## config.mk

```make
export PLATFORM = ihp-sg13g2
export DESIGN_NAME = xc_malu_seq_flat
export DESIGN_NICKNAME = d
export VERILOG_FILES = /design/src/rtl/xc_malu_seq_if.sv /design/src/rtl/xc_malu_seq.sv /design/src/flat_wrapper.sv
export SDC_FILE = /design/constraint.sdc
export NUM_CORES = 1
export LEC_CHECK = 0
export ABC_AREA = 1
export BUFFER_PORTS_ARGS = -buffer_cell sg13g2_buf_1
export CORE_AREA = 18 18 192 238
export DETAILED_ROUTE_END_ITERATION = 6
export DIE_AREA = 0 0 210 256
export PLACE_DENSITY = 0.81
export SYNTH_ARGS = -nofsm -noshare
export SYNTH_HDL_FRONTEND = slang
export SYNTH_SLANG_ARGS = --single-unit
```

## constraint.sdc

```tcl
create_clock -name clock -period 1 [get_ports clock]
set_input_delay 0.15 -clock clock [delete_from_list [all_inputs] [get_ports clock]]
set_output_delay 0.15 -clock clock [all_outputs]
set_load 0.02 [all_outputs]
```

## src/rtl/xc_malu_seq_if.sv

```systemverilog
// ---------------------------------------------------------------------------
// xc_malu_seq_if : issue, datapath and result bus of the MALU sequencer
// Revision: 1.0
// ---------------------------------------------------------------------------
`default_nettype none

interface xc_malu_seq_if #(
  parameter int CW = 6
);
  // Issue side
  logic          valid;
  logic          in_ready;
  logic          flush;
  logic [31:0]   rs1;
  logic [31:0]   rs2;
  // Datapath side
  logic [CW-1:0] count;
  logic [63:0]   acc;
  logic [31:0]   arg_0;
  logic [31:0]   arg_1;
  logic          dp_valid;
  logic [63:0]   n_acc;
  logic [31:0]   n_arg_0;
  logic [31:0]   n_arg_1;
  logic          dp_ready;
  logic [63:0]   dp_result;
  // Result side
  logic          out_valid;
  logic          out_ready;
  logic [63:0]   result;
  logic          err;

  // The sequencer itself
  modport slave (
    input  valid, flush, rs1, rs2,
    input  n_acc, n_arg_0, n_arg_1, dp_ready, dp_result,
    input  out_ready,
    output in_ready, count, acc, arg_0, arg_1, dp_valid,
    output out_valid, result, err
  );

  // Issue logic, datapath and consumer around the sequencer
  modport master (
    output valid, flush, rs1, rs2,
    output n_acc, n_arg_0, n_arg_1, dp_ready, dp_result,
    output out_ready,
    input  in_ready, count, acc, arg_0, arg_1, dp_valid,
    input  out_valid, result, err
  );
endinterface

`default_nettype wire

```

## src/rtl/xc_malu_seq.sv

```systemverilog
// ---------------------------------------------------------------------------
// xc_malu_seq : MALU sequencer, iteration state register and result holder
// Revision: 1.0
// ---------------------------------------------------------------------------
`default_nettype none

module xc_malu_seq #(
  parameter int CW        = 6,
  parameter int MAX_STEPS = 40
) (
  input  wire           clock,
  input  wire           reset,
  xc_malu_seq_if.slave  bus
);

  typedef enum logic [1:0] {
    S_IDLE = 2'd0,
    S_RUN  = 2'd1,
    S_DONE = 2'd2
  } state_t;

  localparam logic [CW-1:0] C_LAST_STEP = CW'(MAX_STEPS - 1);

  state_t        state_q,  state_d;
  logic [CW-1:0] count_q,  count_d;
  logic [63:0]   acc_q,    acc_d;
  logic [31:0]   arg_0_q,  arg_0_d;
  logic [31:0]   arg_1_q,  arg_1_d;
  logic [63:0]   result_q, result_d;
  logic          err_q,    err_d;

  always_ff @(posedge clock) begin
    if (reset) begin
      state_q  <= S_IDLE;
      count_q  <= '0;
      acc_q    <= '0;
      arg_0_q  <= '0;
      arg_1_q  <= '0;
      result_q <= '0;
      err_q    <= 1'b0;
    end else begin
      state_q  <= state_d;
      count_q  <= count_d;
      acc_q    <= acc_d;
      arg_0_q  <= arg_0_d;
      arg_1_q  <= arg_1_d;
      result_q <= result_d;
      err_q    <= err_d;
    end
  end

  always_comb begin
    state_d  = state_q;
    count_d  = count_q;
    acc_d    = acc_q;
    arg_0_d  = arg_0_q;
    arg_1_d  = arg_1_q;
    result_d = result_q;
    err_d    = err_q;

    if (bus.flush) begin
      // Abandon everything; a coincident accept or completion is dropped
      state_d = S_IDLE;
      count_d = '0;
      err_d   = 1'b0;
    end else begin
      unique case (state_q)
        S_IDLE: begin
          if (bus.valid) begin
            acc_d   = '0;
            arg_0_d = bus.rs1;
            arg_1_d = bus.rs2;
            count_d = '0;
            state_d = S_RUN;
          end
        end
        S_RUN: begin
          acc_d   = bus.n_acc;
          arg_0_d = bus.n_arg_0;
          arg_1_d = bus.n_arg_1;
          count_d = count_q + 1'b1;
          // Completion on the last allowed step beats the abort
          if (bus.dp_ready) begin
            result_d = bus.dp_result;
            err_d    = 1'b0;
            state_d  = S_DONE;
          end else if (count_q == C_LAST_STEP) begin
            result_d = '0;
            err_d    = 1'b1;
            state_d  = S_DONE;
          end
        end
        S_DONE: begin
          if (bus.out_ready) begin
            state_d = S_IDLE;
          end
        end
        default: begin
          state_d = S_IDLE;
        end
      endcase
    end
  end

  assign bus.in_ready  = (state_q == S_IDLE);
  assign bus.dp_valid  = (state_q == S_RUN);
  assign bus.out_valid = (state_q == S_DONE);
  assign bus.count     = count_q;
  assign bus.acc       = acc_q;
  assign bus.arg_0     = arg_0_q;
  assign bus.arg_1     = arg_1_q;
  assign bus.result    = result_q;
  assign bus.err       = err_q;

endmodule

`default_nettype wire
```

## src/flat_wrapper.sv

```systemverilog
// flat-port wrapper written by rule: the top's interface ports become plain ports
module xc_malu_seq_flat 
#(
  parameter int CW        = 6,
  parameter int MAX_STEPS = 40
)
  (clock, reset, bus_valid, bus_flush, bus_rs1, bus_rs2, bus_n_acc, bus_n_arg_0, bus_n_arg_1, bus_dp_ready, bus_dp_result, bus_out_ready, bus_in_ready, bus_count, bus_acc, bus_arg_0, bus_arg_1, bus_dp_valid, bus_out_valid, bus_result, bus_err);
  xc_malu_seq_if #(.CW(CW)) bus_i ();
  input  wire clock;
  input  wire reset;
  input wire logic [$bits(bus_i.valid)-1:0] bus_valid;
  input wire logic [$bits(bus_i.flush)-1:0] bus_flush;
  input wire logic [$bits(bus_i.rs1)-1:0] bus_rs1;
  input wire logic [$bits(bus_i.rs2)-1:0] bus_rs2;
  input wire logic [$bits(bus_i.n_acc)-1:0] bus_n_acc;
  input wire logic [$bits(bus_i.n_arg_0)-1:0] bus_n_arg_0;
  input wire logic [$bits(bus_i.n_arg_1)-1:0] bus_n_arg_1;
  input wire logic [$bits(bus_i.dp_ready)-1:0] bus_dp_ready;
  input wire logic [$bits(bus_i.dp_result)-1:0] bus_dp_result;
  input wire logic [$bits(bus_i.out_ready)-1:0] bus_out_ready;
  output wire logic [$bits(bus_i.in_ready)-1:0] bus_in_ready;
  output wire logic [$bits(bus_i.count)-1:0] bus_count;
  output wire logic [$bits(bus_i.acc)-1:0] bus_acc;
  output wire logic [$bits(bus_i.arg_0)-1:0] bus_arg_0;
  output wire logic [$bits(bus_i.arg_1)-1:0] bus_arg_1;
  output wire logic [$bits(bus_i.dp_valid)-1:0] bus_dp_valid;
  output wire logic [$bits(bus_i.out_valid)-1:0] bus_out_valid;
  output wire logic [$bits(bus_i.result)-1:0] bus_result;
  output wire logic [$bits(bus_i.err)-1:0] bus_err;
  assign bus_i.valid = bus_valid;
  assign bus_i.flush = bus_flush;
  assign bus_i.rs1 = bus_rs1;
  assign bus_i.rs2 = bus_rs2;
  assign bus_i.n_acc = bus_n_acc;
  assign bus_i.n_arg_0 = bus_n_arg_0;
  assign bus_i.n_arg_1 = bus_n_arg_1;
  assign bus_i.dp_ready = bus_dp_ready;
  assign bus_i.dp_result = bus_dp_result;
  assign bus_i.out_ready = bus_out_ready;
  assign bus_in_ready = bus_i.in_ready;
  assign bus_count = bus_i.count;
  assign bus_acc = bus_i.acc;
  assign bus_arg_0 = bus_i.arg_0;
  assign bus_arg_1 = bus_i.arg_1;
  assign bus_dp_valid = bus_i.dp_valid;
  assign bus_out_valid = bus_i.out_valid;
  assign bus_result = bus_i.result;
  assign bus_err = bus_i.err;
  xc_malu_seq #(.CW(CW), .MAX_STEPS(MAX_STEPS)) u_core (.clock(clock), .reset(reset), .bus(bus_i));
endmodule
```

* Yosys cells after proc, flatten, opt, wreduce, memory -nomap -nowiden
Index checks and enable logic that the tools add are counted.
** Storage, ports and cells
- Output and inout bits :: 202
- Input port bits :: 262
- Logic and storage cells :: 41
- Register bits after elaboration :: 201
- ROM bits :: 0
- Memories :: 0
- Bits in latches :: 0
- Bits in writable memories :: 0
** Operators by class
- Add/subtract/negate cells :: 1
- Multiplexer cells :: 17
- Eq/ne operators :: 6
- Bitwise logic cells :: 1
- Div/mod/pow operators :: 0
- Shift-type cells :: 0
- $mul :: 0
- Reduce and logical (&&, ||, !) cells :: 9
- $lt $le $gt $ge :: 0
** Operators with widths (count)
- $mux W64 :: 3
- $pmux W32 S2 :: 2
- $pmux W64 S2 :: 1
- $mux W32 :: 2
- $pmux W6 S2 :: 1
- $reduce_and A3 Y1 :: 3
- $mux W2 :: 4
- $add A6 B1 Y6 const B :: 1
- $eq A6 B6 Y1 const B :: 1
- $mux W6 :: 1
- $pmux W2 S3 :: 1
- $ne A2 B2 Y1 const B :: 2
- $reduce_and A2 Y1 :: 2
- $reduce_bool A2 Y1 :: 2
- $ne A3 B2 Y1 const B :: 1
- $eq A2 B1 Y1 const B :: 1
- $eq A2 B2 Y1 const B :: 1
- $logic_not A2 Y1 :: 1
- $mux W1 :: 2
- $reduce_or A2 Y1 :: 1
- $not A1 Y1 :: 1

* Logic depth before layout (Yosys ltp)
Gate-level depths: netlist (run 1).
- Word-level depth :: 4
- Depth in mapped cells :: 9
- Depth with buffers taken out :: 7

* Worst setup path after synthesis (run 1)
OpenSTA, ideal clock, no wires.
- Path type :: register to register
- Start :: reg u_core.count_q[0] (netlist: u_core.bus.count[0])
- End :: reg u_core.result_q[43] (netlist: u_core.bus.result[43])
- Period minus slack after synthesis :: 1.020 ns
- Stages on the path, launching flop included :: 10
- Arrival :: 0.899 ns
- Buffers on the path :: 2
- Required time :: 0.879 ns
- Path slack :: -0.020 ns
- Path through :: dfrbpq_1 -> nand2_2 -> nor2b_2 -> nand2_2 -> nand2_2 -> nand3_1 -> buf_4 -> buf_8 -> nand2b_1 -> nor2b_1
** Between the ends
- Longest elaborated chain between the ends :: 3
** RTL lines
- start: declaration :: RTL line xc_malu_seq.sv:25 : logic [CW-1:0] count_q, count_d;
- start signal: assignment :: RTL line xc_malu_seq.sv:43 : count_q <= count_d;
- $eq A6 B6 Y1 :: RTL line xc_malu_seq.sv:87 : end else if (count_q == C_LAST_STEP) begin
- $reduce_bool A2 Y1 (no source line)
- $reduce_and A3 Y1 (no source line)
- end signal: assignment :: RTL line xc_malu_seq.sv:47 : result_q <= result_d;
- end: declaration :: RTL line xc_malu_seq.sv:29 : logic [63:0] result_q, result_d;
Every way passes these cells.
A chain may end at the register's enable or synchronous reset.

* Final worst setup path (run 1)
- Start :: reg u_core.state_q[1]
- End :: reg u_core.acc_q[61] (netlist: u_core.bus.acc[61])
** Between the ends
- Longest elaborated chain between the ends :: 3
- Elaborated cells between the ends (all ways) :: 6
- Classes of those cells :: eq/ne: 2; mux: 1; reduce/logical: 3
** RTL lines
- start: declaration :: RTL line xc_malu_seq.sv:24 : state_t state_q, state_d;
- start signal: assignment :: RTL line xc_malu_seq.sv:42 : state_q <= state_d;
- $eq A2 B1 Y1 or $logic_not A2 Y1 (tied branches) :: RTL line xc_malu_seq.sv:67 : unique case (state_q)
- $reduce_bool A2 Y1 (no source line) or $ne A2 B2 Y1 (tied branches)
- $reduce_and A3 Y1 (no source line)
- end signal: assignment :: RTL line xc_malu_seq.sv:36 : acc_q <= '0;
- end signal: assignment :: RTL line xc_malu_seq.sv:44 : acc_q <= acc_d;
- end: declaration :: RTL line xc_malu_seq.sv:26 : logic [63:0] acc_q, acc_d;
Several ways; a longest one is shown, not always the timed one.

==> results of run 1 <==
==> timing repair <==
| action | CTS | global route |
|---|---|---|
| pin swaps | 46 | 72 |
| gates resized for setup | 179 | 223 |
| endpoints found under the setup margin | 160 | 201 |
| setup buffers | 33 | 17 |
| hold buffers | 0 | 0 |
==> power by group through the flow <==
stage               combinational (uW)  sequential (uW)  clock [uW]
CTS                               2360            11400        6960
detailed placement                1970            11500           0
finish                            2810            11400        6980
global route                      2990            11400        7300
floorplan                          965            11600           0
global placement                  1920            11500           0
==> worst register-to-register path: stages, from the launching register on <==
cell      delay [ps]
dfrbpq_1         180
inv_2             50
o21ai_1           80
nor2_2            90
buf_2            100
buf_8             90
buf_16            80
buf_16            70
nand3_1          190
a21oi_2          150
==> layout by cell type, fill, tap and decap left out <==
cell type and n:
nand2_1 141, inv_4 1, tiehi 201, nand3_1 67, inv_16 1, buf_2 41
dfrbpq_1 196, buf_16 90, buf_4 19, nand4_1 65, nor3_2 3, a21oi_1 128
nand2b_1 65, buf_8 67, nor2b_2 42, o21ai_1 67, inv_2 3, buf_1 546
nor2b_1 89, nor2_2 6, inv_1 8, a21oi_2 70, nand2_2 59, nor2_1 7
dfrbpq_2 5
==> state kept, by name, summed over array words and instances, names as in the netlist <==
| signal | cells |
|---|---|
| u_core.bus.acc | 64 |
| u_core.bus.arg_1 | 32 |
| u_core.state_q | 2 |
| u_core.bus.count | 6 |
| u_core.bus.result | 64 |
| u_core.bus.err | 1 |
| u_core.bus.arg_0 | 32 |
==> path summary, 6_finish.rpt <==
kind,start,to,slack [ps],cells past startpoint
worst min register to register,u_core.bus.acc[9],u_core.bus.acc[9],300,2
worst max register to register,u_core.state_q[1],u_core.bus.acc[61],-230,9
worst max-delay path,u_core.state_q[1],u_core.bus.acc[61],-230,9
worst min-delay path,bus_n_acc[1],u_core.bus.acc[1],30,3
==> logic make-up (layout without fill, tap and decap cells) <==
| family | Yosys count | count (layout) |
|---|---|---|
| other cells | 1 | 201 |
| buf+inv | 119 | 776 |
| compound gates | 265 | 265 |
| simple gates | 544 | 544 |
| flops | 201 | 201 |
==> per-stage QoR <==
step,instance area (um2),setup WS [ps]
floorplan,19980,26.74
global placement,24550,-64.80
detailed placement,24620,-416.2
CTS,27860,-84.03
global route,29560,-266.8
finish,29560,-231.3
==> cells in the mapped netlist <==
| cell type | instances |
|---|---|
| buf_2 | 18 |
| buf_1 | 51 |
| nor2_2 | 1 |
| dfrbpq_1 | 201 |
| nand2b_1 | 65 |
| nor2_1 | 12 |
| nor2b_1 | 130 |
| buf_16 | 7 |
| buf_8 | 20 |
| inv_8 | 1 |
| nand2_1 | 197 |
| nor2b_2 | 1 |
| nor3_1 | 3 |
| inv_2 | 2 |
| o21ai_1 | 67 |
| nand2_2 | 3 |
| inv_4 | 1 |
| inv_1 | 8 |
| a21oi_1 | 198 |
| buf_4 | 11 |
| tiehi | 1 |
| nand3_1 | 67 |
| nand4_1 | 65 |
==> metal layers <==
metal / share of wire / routed length, um / vias to the layer above / global-route usage
Metal5: 0.00047 / 28 / - / 0
Metal4: 0.071 / 4230 / 4 / 0.003801
Metal3: 0.41 / 24480 / 544 / 0.1894
Metal2: 0.52 / 30780 / 5324 / 0.3271
Metal1: - / - / 5494 / -
==> area by class of cell <==
| type | instances | area share |
|---|---|---|
| Inverter | 12 | 0.003560 |
| Clock inverter | 1 | 0.0001841 |
| Clock buffer | 34 | 0.04849 |
| Multi-Input combinational cell | 809 | 0.2660 |
| Timing Repair Buffer | 729 | 0.2990 |
| Sequential cell | 201 | 0.3334 |
| Tie cell | 201 | 0.04935 |
==> results.yml, run 1 <==
floorplanning:
  io_pins: 464
  taps: 0
  start_util: 0.4945
  die_area_mm2: 0.05376
  row_count: 57
  die_y_um: 256
  die_x_um: 210
  core_area_mm2: 0.03744
yosys:
  synth-simple-area-share: 0.2531
  synthesis.area_mm2: 0.01851
  yosys_register_bits: 201
  yosysUniqueCellTypes: 23
  synth_cells: 1130
  synthMuxAreaShare: 0
  synth_comb_area_leader: "simple AND/OR/NAND/NOR gates"
  synth_top_area_share: 0.5319
  synth_area_per_cell_um2: 16.38
  yosysWarnings: 1
  synth-compound-area-share: 0.1299
  yosysTopAreaCell: "dfrbpq_1"
  yosys.area_share.xor_xnor: 0
  seq_area_frac_synth: 0.5319
  synthTopCellsByArea: "dfrbpq_1 53%, a21oi_1 9.7%, nand2_1 7.7%, nor2b_1 6.4%, nand4_1 3.8%"
worst_hold_path:
  hp-class: "in2reg"
cells_and_area:
  multi_input_area_mm2: 0.007862
  num-fill-cells: 1315
  final_net_count: 2247
  drive_above_1_share: 0.2048
  regArea_mm2: 0.009856
  final_util: 0.7896
  final_cells: 1987
  num_antenna_cells: 0
  area_growth_pct: 59.68
place:
  numPortBuffers: 463
  place_congestion: 0.6443
  dpl.hpwl_um: 41310
  post-place-cells: 1915
clock_tree:
  tritoncts: "built"
  htreeDepth: 2
  clk-insertion-delay-late_ps: 300
  clk_path_buf_depth: 3
  clk_pin_slew_worst_paths_ps: 30
  root_buffer: "buf_8"
  cts_buffers: 31
  cts_sinks: 201
timing:
  tightest_slew_ps: 269.6
  drv_fanout: 0
  holdWs_ps: 31.44
  setup_ws_ps: -231.3
  clock_skew_ps: 6.392
  timing.final.crit_share: 1.231
  fin_tns_setup_ps: -13600
  rsz0062_at_grt: "true"
  finalSetupViolCount: 176
  max_freq_ghz: 0.8122
  max_slew_margin: 0.8925
  post-route-min-period_ps: 1231
  drv_slew: 0
  finalHoldViolCount: 0
setup_path:
  critPathSlowestCell: "nand3_1"
  arrival_ps: 1390
  crit_path_end_kind: "register"
  critPathMaxFanout: 8
  crit_family: "buffers and inverters"
  critPathMaxStageDelay_ps: 190
  cp-start-kind: "register"
  crit_chain: "inv_2 -> o21ai_1 -> nor2_2 -> buf_2 -> buf_8 -> buf_16 -> buf_16 -> nand3_1 -> a21oi_2"
  path_class: "reg2reg"
  path_common_cell: "buf_16"
  cp.required_ps: 1150
  cp_num_buf_inv: 5
outcome:
  violations: "negative setup slack"
  status: "complete, but fails checks"
power_and_ir_drop:
  swShare: 0.1847
  pwr-share-comb: 0.133
  power_frac_seq: 0.537
  p_leak_uw: 0.8124
  pwr-share-clk: 0.330
  p_total_uw: 21170
  internal_power_uw: 17260
  p_switching_uw: 3910
  powerDensity_mw_per_mm2: 716.3
  ir_drop_uv: 11130
drt:
  viasPerCell: 5.720
  routed_wl_um: 59520
  ant_nets: 0
  drtIter0Drc: 796
  drtPass1Iterations: 5
  wl_per_cell_um: 29.95
  drc: 0
  vias: 11370
global_route:
  grt_pass1_wl_um: 78330
  grt_max_degree: 9
  antenna_found_initial: 0
  grt_usage: 0.1259
  grt_pass1_vias: 10710
  overflow: 0
run:
  max_cap_viol_count: 0
Power figures use the tool's default switching activity.
==> run 2, diff against run 1 <==
Settings changed: SKIP_LAST_GASP from default to 1.
Clock period 1 ns to 1.2 ns, I/O delays scaled along.
==> results.yml, run 2 (synthesis results as in run 1) <==
floorplanning:
  core_area_mm2: 0.03744
  die_area_mm2: 0.05376
  die_y_um: 256
  die_x_um: 210
  taps: 0
  start_util: 0.4945
  row_count: 57
  io_pins: 464
cells_and_area:
  num-fill-cells: 1787
  final_net_count: 2200
  stdcell_area_mm2: 0.02573
  final_cell_mix: "586 x buf_1, 201 x tiehi, 196 x nand2_1, 196 x dfrbpq_1, 191 x a21oi_1"
  num_antenna_cells: 0
  area_growth_pct: 38.97
  mostFrequentLayoutCell: "buf_1"
  multi_input_area_mm2: 0.007156
  drive_above_1_share: 0.08144
  regArea_mm2: 0.009856
timing:
  timing.final.crit_share: 0.9640
  max_slew_margin: 0.9288
  tightest_slew_ps: 178.5
  finalSetupViolCount: 0
  setup_ws_ps: 43.18
  drv_slew: 0
  post-route-min-period_ps: 1157
  finalHoldViolCount: 0
  drv_fanout: 0
  rsz0062_at_grt: "true"
  holdWs_ps: 59.19
  fin_tns_setup_ps: 0
  max_freq_ghz: 0.8644
  clock_skew_ps: 5.593
clock_tree:
  postCtsHoldBufs: 0
  clk_path_buf_depth: 3
  root_buffer: "buf_8"
  cts_sinks: 201
  htreeDepth: 2
  clk-insertion-delay-late_ps: 300
  cts_buffers: 31
  tritoncts: "built"
  clk_pin_slew_worst_paths_ps: 30
power_and_ir_drop:
  swShare: 0.1779
  p_leak_uw: 0.8990
  pwr-share-clk: 0.342
  powerDensity_mw_per_mm2: 654.8
  internal_power_uw: 13850
  pwr-share-comb: 0.095
  p_total_uw: 16850
  power_frac_seq: 0.562
  p_switching_uw: 2997
  ir_drop_uv: 19480
global_route:
  grt_max_degree: 9
  grt_pass1_wl_um: 74260
  grt_pass1_vias: 10350
  overflow: 0
  grt_usage: 0.1198
  antenna_found_initial: 0
setup_path:
  crit_chain: "inv_4 -> nand2_2 -> inv_4 -> buf_16 -> buf_8 -> buf_16 -> buf_8"
  critPathMaxFanout: 8
  r2r_slack_ps: 60
  cp.required_ps: 1020
  path_class: "reg2out"
  critPathMaxStageDelay_ps: 190
  cp-start-kind: "register"
  arrival_ps: 980
  crit_path_end_kind: "primary output"
  cp_num_buf_inv: 6
  crit_family: "buffers and inverters"
  critPathSlowestCell: "dfrbpq_2"
worst_hold_path:
  hp-class: "in2reg"
drt:
  vias: 10370
  drtIter0Drc: 702
  wl_metal3_um: 22370
  drc: 0
  ant_nets: 0
  wl_per_cell_um: 25.83
  drtPass1Iterations: 5
  routed_wl_um: 50120
  metal4WireLength_um: 2245
  viasPerCell: 5.344
  routed.top_layer: "Metal5"
  drt-metal2-wl_um: 25500
run:
  max_cap_viol_count: 0
place:
  place_congestion: 0.6286
  place_area_mm2: 0.02389
  numPortBuffers: 463
  dpl.hpwl_um: 41450
  dp_slack_ps: -383.1
outcome:
  status: "completed"
==> run 2: routing by layer <==
layer | up-vias | GRT usage
Metal4 | 2 | 0.001983
Metal5 | - | 0
Metal2 | 4637 | 0.3027
Metal3 | 330 | 0.1879
Metal1 | 5398 | -
==> run 2: path summary, 6_finish.rpt <==
path	start	to	cells past startpoint
max reg2reg	u_core.state_q[1]	u_core.bus.arg_0[16]	9
max	u_core.state_q[1]	bus_dp_valid	7
min reg2reg	u_core.bus.acc[57]	u_core.bus.acc[57]	2
min	bus_n_acc[13]	u_core.bus.acc[13]	3
==> run 2: power by group through the flow <==
stage	combinational, uW	clock, uW	sequential [uW]
after floorplan	804	0	9660
after global placement	1480	0	9540
after detailed placement	1510	0	9550
after CTS	1550	5820	9470
after global routing	1760	6070	9490
final	1600	5770	9470
==> run 2: worst reg2reg max path: stages (launching register included) <==
cell,delay [ps]
dfrbpq_2,190
inv_4,30
nand2_2,90
buf_8,100
buf_8,90
buf_8,80
buf_4,100
buf_2,110
a21oi_1,130
a21oi_1,90
==> run 2: per-stage QoR <==
stage                     std cells  utilization
after CTS                      1938       0.6814
after global placement         1891       0.6367
after global routing           1940       0.6872
after floorplan                1330            -
final                          1940       0.6872
after detailed placement       1898       0.6380
==> run 2: what timing repair did <==
| action | CTS | global route |
|---|---|---|
| pin swaps | 1 | 7 |
| endpoints found under the setup margin | 112 | 128 |
| resized for setup | 31 | 40 |
| cloned | 0 | 0 |
| setup buffers | 5 | 2 |
==> run 2: layout make-up <==
| type | instances | area share |
|---|---|---|
| multi-input cells | 809 | 0.2782 |
| inverters | 12 | 0.003526 |
| clock buffers | 34 | 0.05572 |
| clock inverters | 1 | 0.0002116 |
| flip-flops and latches | 201 | 0.3831 |
| tie cells | 201 | 0.05670 |
| repair buffers | 682 | 0.2226 |
==> run 3, diff against run 2 <==
Settings changed: ABC_AREA 1 to default, CORE_AREA 18 18 192 238 to 18 18 203 252, DIE_AREA 0 0 210 256 to 0 0 221 270, PLACE_DENSITY 0.81 to 0.78.
Clock period 1.2 ns to 0.9 ns, I/O delays scaled along.
==> results.yml, run 3 <==
outcome:
  status: "complete, but fails checks"
  violations: "negative setup slack"
yosys:
  yosysTopAreaCell: "dfrbpq_1"
  seq_area_frac_synth: 0.5098
  yosys_register_bits: 201
  synth_ff_type: "dfrbpq_1"
  yosysWarnings: 1
  synthTopCellsByArea: "dfrbpq_1 51%, mux2_1 12%, nor2_1 5.1%, nor3_2 4.9%, a22oi_1 3.6%"
  synthesis.area_mm2: 0.01932
  synth_area_per_cell_um2: 19.67
  synth_top_area_share: 0.5098
  synth_cells: 982
  synth_commonest_cells: "201 x dfrbpq_1, 137 x nor2_1, 129 x mux2_1"
  yosysUniqueCellTypes: 33
  yosysMostFrequentCell: "dfrbpq_1"
drt:
  wl_per_cell_um: 29.65
  drtIter0Drc: 645
  drtPass1Iterations: 5
  vias: 9946
  wl_metal3_um: 21860
  routed_wl_um: 53680
  drc: 0
  ant_nets: 0
  viasPerCell: 5.495
  metal4WireLength_um: 2110
  drt-metal2-wl_um: 29630
setup_path:
  reg2reg_depth: 7
  cp.required_ps: 1060
  critPathMaxFanout: 8
  path_depth: 7
  arrival_ps: 1310
  crit_chain: "nand2b_2 -> inv_8 -> nand2b_2 -> buf_8 -> buf_16 -> a22oi_1 -> a21oi_1"
  crit_path_end_kind: "register"
  path_common_cell: "nand2b_2"
  path_class: "reg2reg"
  cp-start-kind: "register"
  cp_num_buf_inv: 3
  critPathMaxStageDelay_ps: 180
  crit_family: "buffers and inverters"
  critPathSlowestCell: "dfrbpq_2"
cells_and_area:
  area_growth_pct: 52.52
  mostFrequentLayoutCell: "buf_1"
  final_cells: 1810
  final_cell_mix: "515 x buf_1, 201 x tiehi, 195 x dfrbpq_1"
  final_net_count: 2070
  num_antenna_cells: 0
  final_util: 0.6932
  drive_above_1_share: 0.2276
worst_hold_path:
  hold_depth: 3
  hp-class: "in2reg"
power_and_ir_drop:
  p_switching_uw: 4161
  pwr-share-clk: 0.332
  pwr-share-comb: 0.123
  internal_power_uw: 19110
  powerDensity_mw_per_mm2: 789.8
  power_frac_seq: 0.544
  swShare: 0.1788
  p_leak_uw: 1.107
  ir_drop_uv: 10820
timing:
  setup_ws_ps: -245.3
  fin_tns_setup_ps: -27970
  max_slew_margin: 0.9233
  timing.final.crit_share: 1.273
  tightest_slew_ps: 192.3
  rsz0062_at_grt: "true"
  finalHoldViolCount: 0
  max_freq_ghz: 0.8731
  clock_skew_ps: 10.82
  drv_fanout: 0
  finalSetupViolCount: 196
  drv_slew: 0
  post-route-min-period_ps: 1145
global_route:
  grt_pass1_vias: 10260
  antenna_found_initial: 0
  grt_max_degree: 9
  grt_usage: 0.1130
  overflow: 0
  grt_pass1_wl_um: 77910
place:
  place_congestion: 0.5988
  post-place-cells: 1753
  dpl.hpwl_um: 42010
  numPortBuffers: 463
clock_tree:
  root_buffer: "buf_8"
  cts_buffers: 31
  clk_pin_slew_worst_paths_ps: 30
  htreeDepth: 2
  postCtsHoldBufs: 0
  tritoncts: "built"
  clk_path_buf_depth: 3
  clk-insertion-delay-late_ps: 300
  cts_sinks: 201
floorplanning:
  row_count: 61
  core_area_mm2: 0.04250
  die_y_um: 270
  die_x_um: 221
  io_pins: 464
  die_area_mm2: 0.05967
  taps: 0
  start_util: 0.4545
run:
  max_cap_viol_count: 0
[run 3: cell count changes in the layout (fill, tap and decap cells not counted), moves of 56 or more]
cell / delta
o21ai_1: -64
mux2_1: +128
nor2b_1: -89
nand4_1: -64
a21oi_1: -129
nor3_2: +63
nand2b_1: -62
nor2_2: +95
a22oi_1: +64
and2_1: +65
buf_16: +56
buf_1: -71
nand2_1: -195
[run 3: per-layer routing]
metal   share of wire  track usage
Metal5         0.0014    0.0003527
Metal3           0.41       0.1619
Metal4          0.039     0.003785
Metal2           0.55       0.3005
[run 3: layout make-up]
cell class / instances / area, um2
clock inverters: 1 / 5.443
fillers: 1831 / 13040
inverters: 4 / 34.47
flip-flops and latches: 201 / 9858
multi-input cells: 686 / 8286
clock buffers: 34 / 1433
repair buffers: 683 / 8384
tie cells: 201 / 1459
[run 3: final timing paths]
kind	start	end	slack, ps
min reg2reg	u_core.bus.arg_0[12]	u_core.bus.arg_0[12]	310
min	bus_dp_result[55]	u_core.bus.result[55]	50
max	u_core.state_q[1]	u_core.bus.result[4]	-250
max reg2reg	u_core.state_q[1]	u_core.bus.result[4]	-250
[run 3: cells by family after synthesis]
family,after synthesis,synth area share
other cells,1,0.0003758
flops,201,0.5098
simple gates,418,0.2107
buf+inv,94,0.08568
mux,129,0.1212
compound gates,136,0.06996
xor+xnor,3,0.002255
[run 3: what timing repair did]
item / 4_1_cts / 5_1_grt
hold endpoints to repair: 0 / 0
endpoints found under the setup margin: 202 / 207
gates cloned: 0 / 0
gates resized for setup: 184 / 72
setup buffers: 14 / 11
pin swaps: 132 / 76
[run 3: stage by stage]
| step | hold WS (ps) | instance area, um2 | power (uW) | setup slack (ps) |
|---|---|---|---|---|
| after floorplan | 239.8 | 21100 | 14130 | -118.1 |
| after global placement | 295.7 | 25330 | 14960 | -192.1 |
| after detailed placement | 294.9 | 25370 | 15030 | -575.8 |
| after CTS | 22.59 | 28750 | 23150 | -181.0 |
| after global routing | 24.74 | 29460 | 23870 | -288.2 |
| final | 47.55 | 29460 | 23270 | -245.3 |
[run 3: power groups by stage]
stage / clock network (uW) / registers (uW) / logic (uW)
after CTS: 7800 / 12700 / 2700
after floorplan: 0 / 12900 / 1220
final: 7740 / 12700 / 2870
after detailed placement: 0 / 12800 / 2280
after global placement: 0 / 12700 / 2230
after global routing: 8120 / 12700 / 3060
[run 3: tightest hold or removal path, delay by kind of cell]
| family | cells | cell delay [ps] |
|---|---|---|
| AOI/OAI and AO/OA | 2 | 130 |
| buffers and inverters | 1 | 50 |
